`src/rtl/mul_ctrl_pkg.sv`:
```
// Shared types for the RV64M multiply issue controller: datapath width,
// multiply opcode, controller state and the one-entry result cache entry.
package mul_ctrl_pkg;

  localparam int unsigned XLEN  = 64;
  localparam int unsigned HALFW = XLEN / 2;

  typedef logic [XLEN-1:0] data_t;

  typedef enum logic [2:0] {
    MUL_OP_MUL    = 3'd0,
    MUL_OP_MULH   = 3'd1,
    MUL_OP_MULHSU = 3'd2,
    MUL_OP_MULHU  = 3'd3,
    MUL_OP_MULW   = 3'd4
  } mul_op_t;

  typedef enum logic [2:0] {
    ST_IDLE    = 3'd0,
    ST_ISSUE   = 3'd1,
    ST_CAPTURE = 3'd2,
    ST_DRAIN   = 3'd3,
    ST_RESP    = 3'd4
  } mul_ctrl_state_t;

  typedef struct packed {
    logic    valid;
    mul_op_t op;
    data_t   a;
    data_t   b;
    data_t   data;
  } mul_cache_t;

  // Encodings 5..7 are illegal and execute as a plain MUL.
  function automatic mul_op_t decode_op(logic [2:0] raw);
    return (raw > 3'd4) ? MUL_OP_MUL : mul_op_t'(raw);
  endfunction

endpackage

```
`src/rtl/mul_ctrl.sv`:
```
// mul_ctrl: issue/handshake controller in front of the `mul` multiplier.
// Accepts RV64M multiply requests, derives operand forms and sign/half
// controls, drives mul's one-shot start/ready protocol, returns the result
// on a valid/ready channel and keeps a one-entry result cache.
// Ports:
//   clk, rst_n              clock, asynchronous active-low reset
//   flush                   kill pending/in-flight operation
//   req_valid/req_ready     request handshake; req_op/req_a/req_b payload
//   resp_valid/resp_ready   response handshake; resp_data = final rd value
//   mul_a/mul_b, mul_sign1/mul_sign2/mul_get_hi, mul_start   drive `mul`
//   mul_ready/mul_result    `mul` completion and result
module mul_ctrl
  import mul_ctrl_pkg::*;
(
  input  logic            clk,
  input  logic            rst_n,
  input  logic            flush,
  input  logic            req_valid,
  output logic            req_ready,
  input  logic [2:0]      req_op,
  input  logic [XLEN-1:0] req_a,
  input  logic [XLEN-1:0] req_b,
  output logic            resp_valid,
  input  logic            resp_ready,
  output logic [XLEN-1:0] resp_data,
  output logic [XLEN-1:0] mul_a,
  output logic [XLEN-1:0] mul_b,
  output logic            mul_sign1,
  output logic            mul_sign2,
  output logic            mul_get_hi,
  output logic            mul_start,
  input  logic            mul_ready,
  input  logic [XLEN-1:0] mul_result
);

  mul_ctrl_state_t r_state;
  mul_cache_t      r_cache;
  mul_op_t         r_op;
  data_t           r_a;
  data_t           r_b;
  data_t           r_resp_data;
  data_t           r_mul_a;
  data_t           r_mul_b;
  logic            r_resp_valid;
  logic            r_mul_start;
  logic            r_sign1;
  logic            r_sign2;
  logic            r_get_hi;

  mul_op_t w_op;
  logic    w_fire;
  logic    w_hit;
  data_t   w_mul_a;
  data_t   w_mul_b;
  logic    w_sign1;
  logic    w_sign2;
  logic    w_get_hi;
  data_t   w_result;

  assign w_op   = decode_op(req_op);
  assign w_fire = req_valid && req_ready;
  assign w_hit  = r_cache.valid && (r_cache.op == w_op) &&
                  (r_cache.a == req_a) && (r_cache.b == req_b);

  // Acceptance is only possible from IDLE and is blocked by a same-cycle flush.
  assign req_ready = (r_state == ST_IDLE) && !flush;

  // MULW returns the sign-extended low word of the product.
  assign w_result = (r_op == MUL_OP_MULW) ?
                    {{HALFW{mul_result[HALFW-1]}}, mul_result[HALFW-1:0]} :
                    mul_result;

  // Operand forms and sign/half controls per opcode.
  always_comb begin
    w_mul_a  = req_a;
    w_mul_b  = req_b;
    w_sign1  = 1'b0;
    w_sign2  = 1'b0;
    w_get_hi = 1'b0;
    case (w_op)
      MUL_OP_MULH: begin
        w_sign1  = 1'b1;
        w_sign2  = 1'b1;
        w_get_hi = 1'b1;
      end
      MUL_OP_MULHSU: begin
        w_sign1  = 1'b1;
        w_get_hi = 1'b1;
      end
      MUL_OP_MULHU: begin
        w_get_hi = 1'b1;
      end
      MUL_OP_MULW: begin
        w_mul_a = {HALFW'(0), req_a[HALFW-1:0]};
        w_mul_b = {HALFW'(0), req_b[HALFW-1:0]};
      end
      default: ;
    endcase
  end

  // Controller FSM with registered outputs. Operand registers only change on
  // a miss fire, so they stay stable from ISSUE until CAPTURE/DRAIN is left.
  always_ff @(posedge clk or negedge rst_n) begin
    if (!rst_n) begin
      r_state      <= ST_IDLE;
      r_cache      <= '0;
      r_op         <= MUL_OP_MUL;
      r_a          <= '0;
      r_b          <= '0;
      r_resp_data  <= '0;
      r_resp_valid <= 1'b0;
      r_mul_a      <= '0;
      r_mul_b      <= '0;
      r_sign1      <= 1'b0;
      r_sign2      <= 1'b0;
      r_get_hi     <= 1'b0;
      r_mul_start  <= 1'b0;
    end else begin
      r_mul_start <= 1'b0;
      case (r_state)
        ST_IDLE: begin
          if (w_fire) begin
            r_op <= w_op;
            r_a  <= req_a;
            r_b  <= req_b;
            if (w_hit) begin
              r_resp_data  <= r_cache.data;
              r_resp_valid <= 1'b1;
              r_state      <= ST_RESP;
            end else begin
              r_mul_a     <= w_mul_a;
              r_mul_b     <= w_mul_b;
              r_sign1     <= w_sign1;
              r_sign2     <= w_sign2;
              r_get_hi    <= w_get_hi;
              r_mul_start <= 1'b1;
              r_state     <= ST_ISSUE;
            end
          end
        end
        ST_ISSUE: begin
          r_state <= flush ? ST_DRAIN : ST_CAPTURE;
        end
        ST_CAPTURE: begin
          if (mul_ready) begin
            if (flush) begin
              r_state <= ST_IDLE;
            end else begin
              r_resp_data  <= w_result;
              r_resp_valid <= 1'b1;
              r_cache      <= '{valid: 1'b1, op: r_op, a: r_a, b: r_b, data: w_result};
              r_state      <= ST_RESP;
            end
          end else if (flush) begin
            r_state <= ST_DRAIN;
          end
        end
        // mul is outside this reset/flush domain: wait out its ready pulse.
        ST_DRAIN: begin
          if (mul_ready) begin
            r_state <= ST_IDLE;
          end
        end
        ST_RESP: begin
          if (resp_ready || flush) begin
            r_resp_valid <= 1'b0;
            r_state      <= ST_IDLE;
          end
        end
        default: begin
          r_state <= ST_IDLE;
        end
      endcase
    end
  end

  assign resp_valid = r_resp_valid;
  assign resp_data  = r_resp_data;
  assign mul_a      = r_mul_a;
  assign mul_b      = r_mul_b;
  assign mul_sign1  = r_sign1;
  assign mul_sign2  = r_sign2;
  assign mul_get_hi = r_get_hi;
  assign mul_start  = r_mul_start;

endmodule

```
`config.mk`:
```
export PLATFORM = ihp-sg13g2
export DESIGN_NAME = mul_ctrl
export DESIGN_NICKNAME = d
export VERILOG_FILES = /design/src/rtl/mul_ctrl_pkg.sv /design/src/rtl/mul_ctrl.sv
export SDC_FILE = /design/constraint.sdc
export NUM_CORES = 1
export LEC_CHECK = 0
export BUFFER_PORTS_ARGS = -buffer_cell sg13g2_buf_2
export CAP_MARGIN = 25
export CORE_UTILIZATION = 50
export DETAILED_ROUTE_END_ITERATION = 8
export HOLD_SLACK_MARGIN = 0.06
export PLACE_DENSITY = 0.77
export SETUP_SLACK_MARGIN = 0.4
export SYNTH_ARGS = -nofsm -noshare
export SYNTH_HDL_FRONTEND = slang
export SYNTH_SLANG_ARGS = --single-unit
export TNS_END_PERCENT = 20
```
`constraint.sdc`:
```
create_clock -name clk -period 1.7 [get_ports clk]
set_clock_uncertainty 0.1 [all_clocks]
set_input_delay 0.17 -clock clk [delete_from_list [all_inputs] [get_ports clk]]
set_output_delay 0.17 -clock clk [all_outputs]
set_load 0.02 [all_outputs]
```
# Word level (Yosys, flattened, before mapping)
# Index checks and enable logic that the tools add are counted.
# totals
ff_bits	527
inputBits	201
out_inout_bits	198
word_cells	87
# classes
magnitude_cmp	1
eq_ne	19
n_mux	30
n_bitwise	2
reduce_logical	18
# op_table
operator	count
$mux 64	7
$eq 64x64->1	2
$pmux 64 s2	1
$mux 3	8
$pmux 3 s5	1
$eq 3x2->1 const B	4
$mux 1	12
$ne 2x2->1 const B	6
$eq 3x3->1 const B	3
$eq 3x1->1 const B	2
$reduce_and 3->1	2
$reduce_and 6->1	1
$logic_and 1x1->1	5
$reduce_and 5->1	1
$reduce_and 4->1	1
$eq 3x3->1	1
$gt 3x3->1 const B	1
$logic_not 3->1	1
$ne 3x3->1 const B	1
$pmux 1 s3	1
$reduce_bool 3->1	1
$reduce_or 3->1	1
$not 1->1	2
$reduce_and 2->1	1
4 further kinds	4

# Longest topological paths before layout
# Gate-level depths: netlist of run 1.
# logic_depth
depth_word	9
ltp_mapped	12
ltp_nobuf	7

# Worst setup path after synthesis of run 1
# OpenSTA, ideal clock, no wires.
# synth_timing
path_kind	in2reg
from	input req_b[0]
to	register r_mul_a[41], in the netlist mul_a[41]
setup_time_ns	0.118
arrival_ns	1.386
setup_slack_ns	0.096
path_stages	11
cell_sequence	buf_2 -> nor2b_1 -> nor4_1 -> nand2_1 -> or4_1 -> nor4_2 -> a21oi_2 -> buf_8 -> buf_16 -> buf_16 -> mux2_1
# synth_via
elab_chain_len	4
# synth_rtl
item	line_no	text
start, declared	mul_ctrl.sv:22	input logic [XLEN-1:0] req_b,
$eq 64x64->1	mul_ctrl.sv:63	(r_cache.a == req_a) && (r_cache.b == req_b);
$logic_and 1x1->1	mul_ctrl.sv:63	
$not 1->1 (no line)	-	
$reduce_and 3->1 (no line)	-	
end signal, assigned	mul_ctrl.sv:131	r_mul_a <= w_mul_a;
end, declared	mul_ctrl.sv:42	data_t r_mul_a;
# No other way between the ends.
# A chain may end at the register's enable or synchronous reset.

# Worst setup path after layout of run 1
# layout_timing
from	register r_cache[99] (netlist name)
to	register r_mul_b[55], in the netlist mul_b[55]
# layout_via
elab_chain_len	4
# layout_rtl
item	line_no	text
start, declared	mul_ctrl.sv:37	mul_cache_t r_cache;
start signal, assigned	mul_ctrl.sv:151	r_cache <= '{valid: 1'b1, op: r_op, a: r_a, b: r_b, data: w_result};
$eq 64x64->1	mul_ctrl.sv:63	
$logic_and 1x1->1	mul_ctrl.sv:63	
$not 1->1 (no line)	-	
$reduce_and 3->1 (no line)	-	
end signal, assigned	mul_ctrl.sv:132	r_mul_b <= w_mul_b;
end, declared	mul_ctrl.sv:43	data_t r_mul_b;
# No other way between the ends.

==> flow_summary_export.csv, run 1 <==
group,metric,value,unit
run_status,outcome,"complete, but fails checks",
run_status,failed_checks,"fanout limit, setup timing",
timing,period_share,125.8,%
pwr,p_int,41.74,mW
global_routing,first_global_vias,19140,
route,drtPass1Iterations,5,
pwr,ir_worst_vdd,0.01566,V
timing,min_period,2.138,ns
global_routing,grt_pass1_wl,156500,µm
timing,max_freq,467.8,MHz
route,wl,111800,µm
timing,setup_viol,199,
timing,slew_viol_final,0,
clocking,h-tree-depth,4,
worst_setup_path,cp-start-kind,"register",
route,wl_metal3,49020,µm
clocking,clock_sinks,527,
timing,slew-limit-headroom,86.61,%
route,antenna_left,0,
global_routing,grt_start_max_net_pins,17,
synthesis,synthFlopType,"dfrbpq_1",
timing,hold_viol_final,0,
global_routing,grt.overflow.total,0,
synthesis,synth_top_area_share,60.85,%
floorplanning,fp.dieW,326.3,µm
floorplanning,die-area,0.1065,mm²
synthesis,synth_cells,1771,
worst_setup_path,critPathMaxFanout,5,
worst_setup_path,cp_data_required_time,1.81,ns
pwr,p_clk_share,22.4,%
floorplanning,tap-cell-count,0,
placement,post-dp-hpwl,78920,µm
synthesis,ys_seq_area_share,60.85,%
route,wl_metal2,57650,µm
synthesis,syn_area,0.04243,mm²
synthesis,synth_top_area_cell,"dfrbpq_1",
timing,fin_tns_setup,-69.08,ns
timing,final.setup.worst_slack,-0.4378,ns
clocking,cts_tree,"built",
timing,rsz0062_at_grt,"yes",
final_layout,fillers,3072,
placement,numPortBuffers,398,
floorplanning,initial_utilization,50.77,%
pwr,p_leak,2173,nW
floorplanning,coreArea,0.08356,mm²
worst_setup_path,critical_path_class,"register to register",
route,drc,0,
synthesis,syn-num-nets,1972,
final_layout,area_growth,41.01,%
final_layout,n_antenna_cell,0,
route,drt_iter0_drc,1152,
synthesis,synthDistinctLibCells,34,
placement,place.gp.congestion,0.5815,
pwr,seqPwrFrac,50.5,%
clocking,clock-root-buffer,"buf_16",
global_routing,grtUsageTotal,12.96,%
timing,fanout_violations,1,
floorplanning,top_level_ports,399,
pwr,total_power,54.76,mW
synthesis,ys_ff_latch,527,
clocking,cts_buffers,83,
synthesis,yosysMostFrequentCell,"dfrbpq_1",
synthesis,synthTopCellsByCount,"dfrbpq_1 (527), mux2_1 (507), nor2b_1 (129)",
clocking,clk_latency,0.33,ns
clocking,clk_path_buf_depth,3,
synthesis,yosys_warnings,1,
pwr,p_switching,13.02,mW
pwr,power_density,915.3,mW/mm²
route,vias,18800,
route,wl_metal4,5095,µm
synthesis,synth_area_leaders,"dfrbpq_1 (61%), mux2_1 (22%), nor2b_1 (2.8%), a21oi_1 (1.5%), and2_1 (1.4%)",
floorplanning,die_h,326.3,µm
synthesis,avgSynthCellArea,23.96,µm²
route,via_per_inst,6.435,
run,cap_viol_max_count,0,
pwr,sw_frac_of_total,23.78,%
pwr,p_comb_share,27.2,%
timing,worst_pin_slew,0.3357,ns
worst_setup_path,endpoint_kind,"register",
clocking,cts.reportedPaths.clkPinSlew,0.03,ns
final_layout,drive_gt1_share,24.78,%
worst_setup_path,worstPathArrival,2.25,ns
hold_path,hold_path_class,"input port to register",
global_routing,antenna_found_initial,0,
floorplanning,core.rowCount,76,
route,wl_per_cell,38.27,µm
final_layout,layout.nets,3110,
-- area by class of cell --
type | count | area, µm² | share of cell area [%]
Sequential cell | 527 | 25820 | 43.17
Multi-Input combinational cell | 1125 | 15350 | 25.65
Timing Repair Buffer | 1158 | 14170 | 23.68
Clock buffer | 97 | 4400 | 7.355
Inverter | 14 | 81.65 | 0.1365
Clock inverter | 1 | 5.443 | 0.009098
-- cell usage in the layout, fill, tap and decap left out, drive strengths merged --
cell and instances:
buf 1068, dfrbpq 527, mux2 507, dlygate4sd3 186
nor2b 129, a21oi 73, and2 65, nand2 55
o21ai 51, nor4 49, nor2 45, nand4 33
nand2b 30, xnor2 29, xor2 26, inv 15
nor3 11, nand3 4, and3 4, or2 3
a22oi 3, or4 3, a221oi 2, and4 1
nand3b 1, a21o 1, dlygate4sd2 1
-- cell families after synthesis --
family,count (synthesis),synth area share (%)
flops,527,60.85
compound gates,130,2.852
buf+inv,119,3.293
simple gates,433,9.439
xor+xnor,55,1.882
mux,507,21.68
-- power by group through the flow --
stage	clock, mW	sequential, mW	combinational [mW]
after floorplan	0	28.1	6.87
after global placement	0	27.3	12.7
after detailed placement	0	27.5	13.0
after CTS	12.2	27.5	13.8
after global routing	12.7	28.0	15.8
final	12.2	27.6	14.9
-- critical path, stage by stage, from the launching register on --
cell	delay, ns
dfrbpq_2	0.19
xnor2_1	0.09
buf_2	0.12
nand4_1	0.15
buf_2	0.12
nor4_2	0.19
nand4_1	0.22
nor4_2	0.21
a21oi_2	0.12
buf_8	0.12
buf_16	0.08
buf_16	0.08
buf_4	0.08
mux2_1	0.13
-- final timing paths --
path	from	end	slack (ns)	cells past startpoint
worst max-delay path	r_cache[99]	mul_b[55]	-0.44	13
worst min register to register	r_a[54]	r_cache[182]	0.19	2
min in group asynchronous	rst_n	r_cache[90]	0.23	2
worst min-delay path	flush	r_state[0]	0.1	4
worst max register to register	r_cache[99]	mul_b[55]	-0.44	13
max in group asynchronous	rst_n	r_b[32]	0.71	5
-- metrics by stage --
stage | hold WS (ns) | setup WS, ns | cells | utilization (%) | instance area, µm²
after floorplan | 0.1626 | 0.1354 | 1771 | - | 42490
after global placement | 0.1724 | -0.4653 | 2617 | 59.33 | 49580
after detailed placement | 0.1788 | -0.4585 | 2619 | 59.35 | 49590
after CTS | 0.06014 | -0.3594 | 2918 | 69.56 | 58120
after global routing | 0.06232 | -0.5069 | 2922 | 71.59 | 59830
final | 0.09745 | -0.4378 | 2922 | 71.59 | 59830
-- routing by layer --
layer / vias up / part of all wire, % / global-route usage (%)
Metal1: 8970 / - / -
Metal2: 9154 / 52 / 32.00
Metal3: 667 / 44 / 20.49
Metal4: 11 / 4.6 / 0.4943
Metal5: - / 0.055 / 0
-- flip-flops by register name (all words and copies together) (netlist names) --
name,flops
mul_sign2,1
mul_sign1,1
r_op,3
r_cache,196
mul_get_hi,1
mul_b,64
mul_a,64
resp_valid,1
r_b,64
r_a,64
resp_data,64
mul_start,1
r_state,3
-- what timing repair did --
item	in CTS	in global routing
setup buffers	15	3
hold buffers	186	1
hold endpoints to repair	297	1
setup endpoints to repair	510	480
gates resized for setup	154	133
pin swaps	21	22
No activity file was read; power rests on OpenSTA's default activity.
==> run 2: changes to the inputs <==
--- a/config.mk
+++ b/config.mk
@@ -5,13 +5,16 @@
 export SDC_FILE = /design/constraint.sdc
 export NUM_CORES = 1
 export LEC_CHECK = 0
+export ABC_AREA = 1
 export BUFFER_PORTS_ARGS = -buffer_cell sg13g2_buf_2
 export CAP_MARGIN = 25
+export CORE_MARGIN = 25
 export CORE_UTILIZATION = 50
 export DETAILED_ROUTE_END_ITERATION = 8
 export HOLD_SLACK_MARGIN = 0.06
 export PLACE_DENSITY = 0.77
 export SETUP_SLACK_MARGIN = 0.4
+export SKIP_LAST_GASP = 1
 export SYNTH_ARGS = -nofsm -noshare
 export SYNTH_HDL_FRONTEND = slang
 export SYNTH_SLANG_ARGS = --single-unit
==> flow_summary_export.csv, run 2 <==
group,metric,value,unit
final_layout,layout_commonest_cell,"dfrbpq_1",
route,vias,22280,
route,wl_per_cell,32.44,µm
placement,post-dp-hpwl,84200,µm
timing,fin_tns_setup,-32.04,ns
worst_setup_path,startpoint,"req_b[62]",
synthesis,synth_cells,2499,
route,drtPass1Iterations,5,
worst_setup_path,rr_startpoint,"r_cache[150]",
route,drt_iter0_drc,1488,
floorplanning,tap-cell-count,0,
synthesis,synth_top_area_share,58.79,%
worst_setup_path,crit_end,"mul_b[52]",
route,wl_metal4,6392,µm
timing,slew-limit-headroom,89.01,%
timing,hold_viol_final,0,
synthesis,avgSynthCellArea,17.57,µm²
clocking,cts_buffers,83,
route,drc,0,
floorplanning,initial_utilization,50.37,%
clocking,cts.reportedPaths.clkPinSlew,0.03,ns
route,wl_metal2,60310,µm
worst_setup_path,critical_path_class,"input port to register",
worst_setup_path,cp.depth,20,
clocking,clk_path_buf_depth,3,
worst_setup_path,crit_chain,"buf_2 > dlygate4sd3_1 > inv_4 > nand2_1 > nand2_1 > nor2_1 > nand2_1 > nor2_2 > nand2_2 > nor2_2 > nand2_2 > nor2_2 > nand2_2 > buf_2 > nand2_2 > buf_16 > inv_8 > buf_8 > buf_8 > o21ai_1",
route,wl,119300,µm
floorplanning,fp.dieW,346.4,µm
run,cap_viol_max_count,0,
final_layout,top_register,"r_cache",
synthesis,synth_area_leaders,"dfrbpq_1 (59%), nand2_1 (7.9%), o21ai_1 (7.0%), mux2_1 (5.9%), nor2_1 (3.4%)",
clocking,h-tree-depth,4,
final_layout,layout.nets,3867,
global_routing,grt_start_max_net_pins,17,
worst_setup_path,cp_data_required_time,1.77,ns
synthesis,synth_top_area_cell,"dfrbpq_1",
timing,period_share,114.2,%
run_status,outcome,"complete, but fails checks",
hold_path,hold_path_class,"input port to register",
clocking,clk_latency,0.33,ns
worst_setup_path,crit_path_frequent_cell,"nand2_2",
worst_setup_path,cpPeakStageDelay,0.41,ns
floorplanning,die-area,0.1200,mm²
route,antenna_left,0,
timing,setup_viol,220,
floorplanning,top_level_ports,399,
timing,worst_pin_slew,0.2755,ns
worst_setup_path,r2r_slack,-0.17,ns
timing,fanout_violations,1,
pwr,total_power,54.94,mW
global_routing,antenna_found_initial,0,
final_layout,drive_gt1_share,26.42,%
timing,rsz0062_at_grt,"yes",
worst_setup_path,worstPathArrival,2.02,ns
floorplanning,core.rowCount,78,
run_status,failed_checks,"fanout limit, setup timing",
worst_setup_path,cp-start-kind,"input port",
timing,final.setup.worst_slack,-0.2407,ns
floorplanning,die_h,346.4,µm
pwr,ir_worst_vdd,0.01848,V
clocking,clock-root-buffer,"buf_16",
placement,place.gp.congestion,0.5972,
synthesis,yosys_warnings,1,
synthesis,syn_area,0.04391,mm²
synthesis,yosysMostFrequentCell,"dfrbpq_1",
synthesis,ys_ff_latch,527,
pwr,p_leak,2271,nW
final_layout,layout_common_cells,"dfrbpq_1 (522), buf_1 (474), buf_2 (456)",
synthesis,synthFlopType,"dfrbpq_1",
route,wl_metal3,52510,µm
placement,numPortBuffers,398,
clocking,cts_tree,"built",
final_layout,largest_reg_flops,196,
worst_setup_path,slowest_stage,"dlygate4sd3_1",
worst_setup_path,critPathMaxFanout,8,
global_routing,grt_pass1_wl,169400,µm
synthesis,synthTopCellsByCount,"dfrbpq_1 (527), nand2_1 (476), o21ai_1 (337)",
timing,min_period,1.941,ns
worst_setup_path,critPathBufInv,8,
hold_path,hp-start,"req_valid",
worst_setup_path,endpoint_kind,"register",
pwr,power_density,901.9,mW/mm²
final_layout,n_antenna_cell,0,
synthesis,syn-num-nets,2700,
worst_setup_path,reg2reg_to,"mul_b[52]",
final_layout,area_growth,38.72,%
synthesis,synthDistinctLibCells,29,
timing,slew_viol_final,0,
route,via_per_inst,6.055,
timing,max_freq,515.3,MHz
worst_setup_path,reg2regPathDepth,17,
global_routing,grtUsageTotal,12.06,%
global_routing,first_global_vias,22280,
global_routing,grt.overflow.total,0,
clocking,clock_sinks,527,
synthesis,ys_seq_area_share,58.79,%
floorplanning,coreArea,0.08718,mm²
worst_setup_path,cp_top_family,"buffers and inverters",
[run 2: cell types whose count changed after synthesis, moves of 123 or more]
cell | previous run | this run
nand2_1 | 54 | 476
mux2_1 | 507 | 142
o21ai_1 | 51 | 337
inv_1 | 14 | 222
nor2_1 | 44 | 204
nor2b_1 | 129 | 6
[run 2: power by group]
group / switching [mW] / internal, mW
logic: 8.47 / 7.06
clock network: 3.96 / 8.28
registers: 2.32 / 24.9
total: 14.8 / 40.2
[run 2: cell families (layout without fill, tap and decap cells)]
family | count (synthesis) | in the layout | synth area share (%)
flip-flops | 527 | 527 | 58.79
multiplexers | 142 | 142 | 5.867
buffers and inverters | 443 | 1623 | 7.974
XOR/XNOR | 55 | 55 | 1.818
AND/OR/NAND/NOR | 893 | 893 | 16.40
AO/OA/AOI/OAI | 439 | 439 | 9.147
[run 2: what timing repair did]
action,CTS,global route
setup buffers,15,5
hold endpoints to repair,334,10
hold buffers,193,9
pin swaps,14,25
gates resized for setup,102,121
endpoints found under the setup margin,517,525
[run 2: tightest hold or removal path, stage by stage]
cell and delay (ns):
buf_2 0.06, nand2_2 0.04, a21oi_2 0.07, inv_2 0.04
a21oi_1 0.03
[run 2: how the worst min path moves through the flow]
stage	end	cells past startpoint
global route	r_state[1]	5
floorplan	r_cache[195]	1
finish	r_state[1]	5
CTS	r_state[2]	3
global placement	r_cache[155]	2
detailed placement	resp_data[16]	2
[run 2: stage by stage]
| stage | hold slack, ns | utilization (%) | area, µm² | cells | setup slack (ns) |
|---|---|---|---|---|---|
| finish | 0.03790 | 69.88 | 60920 | 3679 | -0.2407 |
| global route | 0.01660 | 69.88 | 60920 | 3679 | -0.3071 |
| CTS | -0.06517 | 68.66 | 59860 | 3669 | -0.1275 |
| global placement | 0.1722 | 58.97 | 51410 | 3359 | -0.2493 |
| detailed placement | 0.1787 | 59.00 | 51440 | 3363 | -0.2900 |
| floorplan | 0.1631 | - | 43960 | 2499 | 0.2736 |
[run 2: area by class of cell]
class,count,area [µm²]
multi-input combinational,1529,15070
inverter,303,1878
fill,3511,26260
clock buffer,97,4400
timing repair buffer,1222,13740
clock inverter,1,5.443
sequential,527,25830
[run 2: metal layers]
| metal | GRT usage (%) | share of wire [%] | up-vias |
|---|---|---|---|
| Metal5 | 0 | 0.10 | - |
| Metal4 | 0.6828 | 5.4 | 12 |
| Metal3 | 19.52 | 44 | 830 |
| Metal2 | 29.02 | 51 | 10640 |
| Metal1 | - | - | 10790 |
==> run 3: changes to the inputs <==
--- a/config.mk
+++ b/config.mk
@@ -6,7 +6,7 @@
 export NUM_CORES = 1
 export LEC_CHECK = 0
 export ABC_AREA = 1
-export BUFFER_PORTS_ARGS = -buffer_cell sg13g2_buf_2
+export BUFFER_PORTS_ARGS = -buffer_cell sg13g2_buf_4
 export CAP_MARGIN = 25
 export CORE_MARGIN = 25
 export CORE_UTILIZATION = 50
==> flow_summary_export.csv, run 3 (synthesis gave the netlist of run 2 again) <==
group,metric,value,unit
timing,final.setup.worst_slack,-0.2896,ns
floorplanning,fp.dieW,346.4,µm
floorplanning,initial_utilization,50.37,%
global_routing,first_global_vias,22700,
worst_setup_path,critPathMaxFanout,8,
route,vias,22380,
final_layout,area_growth,44.37,%
timing,setup_viol,198,
hold_path,hold_path_class,"input port to register",
final_layout,layout_commonest_cell,"dfrbpq_1",
final_layout,layout.nets,3888,
timing,slew_viol_final,0,
floorplanning,core.rowCount,78,
placement,place.gp.congestion,0.5944,
worst_setup_path,endpoint_kind,"register",
clocking,clk_latency,0.33,ns
pwr,total_power,56.56,mW
timing,worst_pin_slew,0.2808,ns
global_routing,grt_start_max_net_pins,17,
clocking,ctsHoldBuffers,208,
clocking,cts_tree,"built",
worst_setup_path,rr_startpoint,"r_cache[126]",
clocking,clock_sinks,527,
route,drtPass1Iterations,5,
floorplanning,tap-cell-count,0,
route,wl,121700,µm
placement,post-dp-hpwl,83660,µm
global_routing,grtUsageTotal,12.40,%
route,wl_metal2,62350,µm
placement,pre_cts_slack,-0.3660,ns
worst_setup_path,cp-start-kind,"register",
pwr,p_leak,2181,nW
final_layout,n_antenna_cell,0,
route,wl_per_cell,32.88,µm
final_layout,largest_reg_flops,196,
timing,max_freq,502.6,MHz
pwr,ir_worst_vdd,0.03613,V
hold_path,hp-start,"resp_ready",
global_routing,grt_pass1_wl,174300,µm
timing,period_share,117.0,%
timing,fin_tns_setup,-32.16,ns
clocking,h-tree-depth,4,
route,drt_iter0_drc,1580,
route,antenna_left,0,
worst_setup_path,critical_path_class,"register to register",
global_routing,grt.overflow.total,0,
clocking,cts_buffers,83,
final_layout,top_register,"r_cache",
route,wl_metal3,52620,µm
route,via_per_inst,6.047,
final_layout,final_util,72.72,%
worst_setup_path,cp_data_required_time,1.78,ns
timing,hold_viol_final,1,
pwr,power_density,892.1,mW/mm²
run,cap_viol_max_count,0,
clocking,clk_path_buf_depth,3,
route,drc,0,
clocking,clock-root-buffer,"buf_16",
worst_setup_path,startpoint,"r_cache[126]",
worst_setup_path,worstPathArrival,2.07,ns
floorplanning,die-area,0.1200,mm²
clocking,cts.reportedPaths.clkPinSlew,0.03,ns
run_status,outcome,"complete, but fails checks",
floorplanning,die_h,346.4,µm
timing,hold_slack,-0.02353,ns
final_layout,drive_gt1_share,26.41,%
global_routing,antenna_found_initial,0,
route,wl_metal4,6685,µm
final_layout,layout_common_cells,"dfrbpq_1 (518), buf_1 (480), buf_4 (408)",
timing,rsz0062_at_grt,"yes",
timing,min_period,1.990,ns
timing,fanout_violations,1,
run_status,failed_checks,"hold timing, fanout limit, setup timing",
timing,slew-limit-headroom,88.80,%
floorplanning,coreArea,0.08718,mm²
placement,numPortBuffers,398,
floorplanning,top_level_ports,399,
## run 3: path summary, 6_finish.rpt
check / endpoint / slack, ns / cells past startpoint
hold reg to reg: r_b[29] / 0.19 / 2
setup reg to reg: mul_a[21] / -0.29 / 17
setup / recovery: mul_a[21] / -0.29 / 17
min in group asynchronous: r_cache[2] / 0.51 / 3
hold / removal: r_state[2] / -0.02 / 3
max in group asynchronous: mul_a[37] / 0.42 / 5
## run 3: what timing repair did
item / in CTS / in global routing
setup endpoints to repair: 468 / 511
setup buffers: 23 / 18
gates resized for setup: 133 / 103
pin swaps: 27 / 29
endpoints found under the hold margin: 337 / 2
## run 3: cell type report
cell class	count	area, µm²
Clock inverter	1	5.443
Clock buffer	97	4400
Multi-Input combinational cell	1529	15060
Fill cell	3358	23780
Inverter	303	1871
Timing Repair Buffer	1243	16230
Sequential cell	527	25830
## run 3: report_power, final
part	switching (mW)	internal [mW]
Clock	3.97	8.28
Sequential	2.39	24.9
Combinational	8.73	8.33
## run 3: critical path, stage by stage (launching register included)
cell and delay (ns):
dfrbpq_1 0.21, nor2_1 0.09, a21oi_1 0.16, nand2_2 0.11
nor2_2 0.10, nand2_2 0.08, nor2_2 0.06, nand2_2 0.05
nor3_2 0.09, nand2_2 0.10, buf_1 0.09, nand2_2 0.09
buf_8 0.12, buf_1 0.12, buf_16 0.10, buf_8 0.07
nand2_1 0.06, o21ai_1 0.07
## run 3: stage by stage
stage / cell area (µm²) / instances / hold slack, ns
after global placement: 53450 / 3353 / 0.1722
after CTS: 62360 / 3682 / -0.07147
after global routing: 63400 / 3700 / -0.06064
after detailed placement: 53450 / 3353 / 0.1787
final: 63400 / 3700 / -0.02353
after floorplan: 43960 / 2499 / 0.1631
## run 3: metal layers
metal / GRT usage, % / share of wire, % / up-vias
Metal1: - / - / 10840
Metal2: 30.45 / 51 / 10730
Metal3: 19.59 / 43 / 806
Metal4: 0.6619 / 5.5 / 2
Metal5: 0 / 0 / -
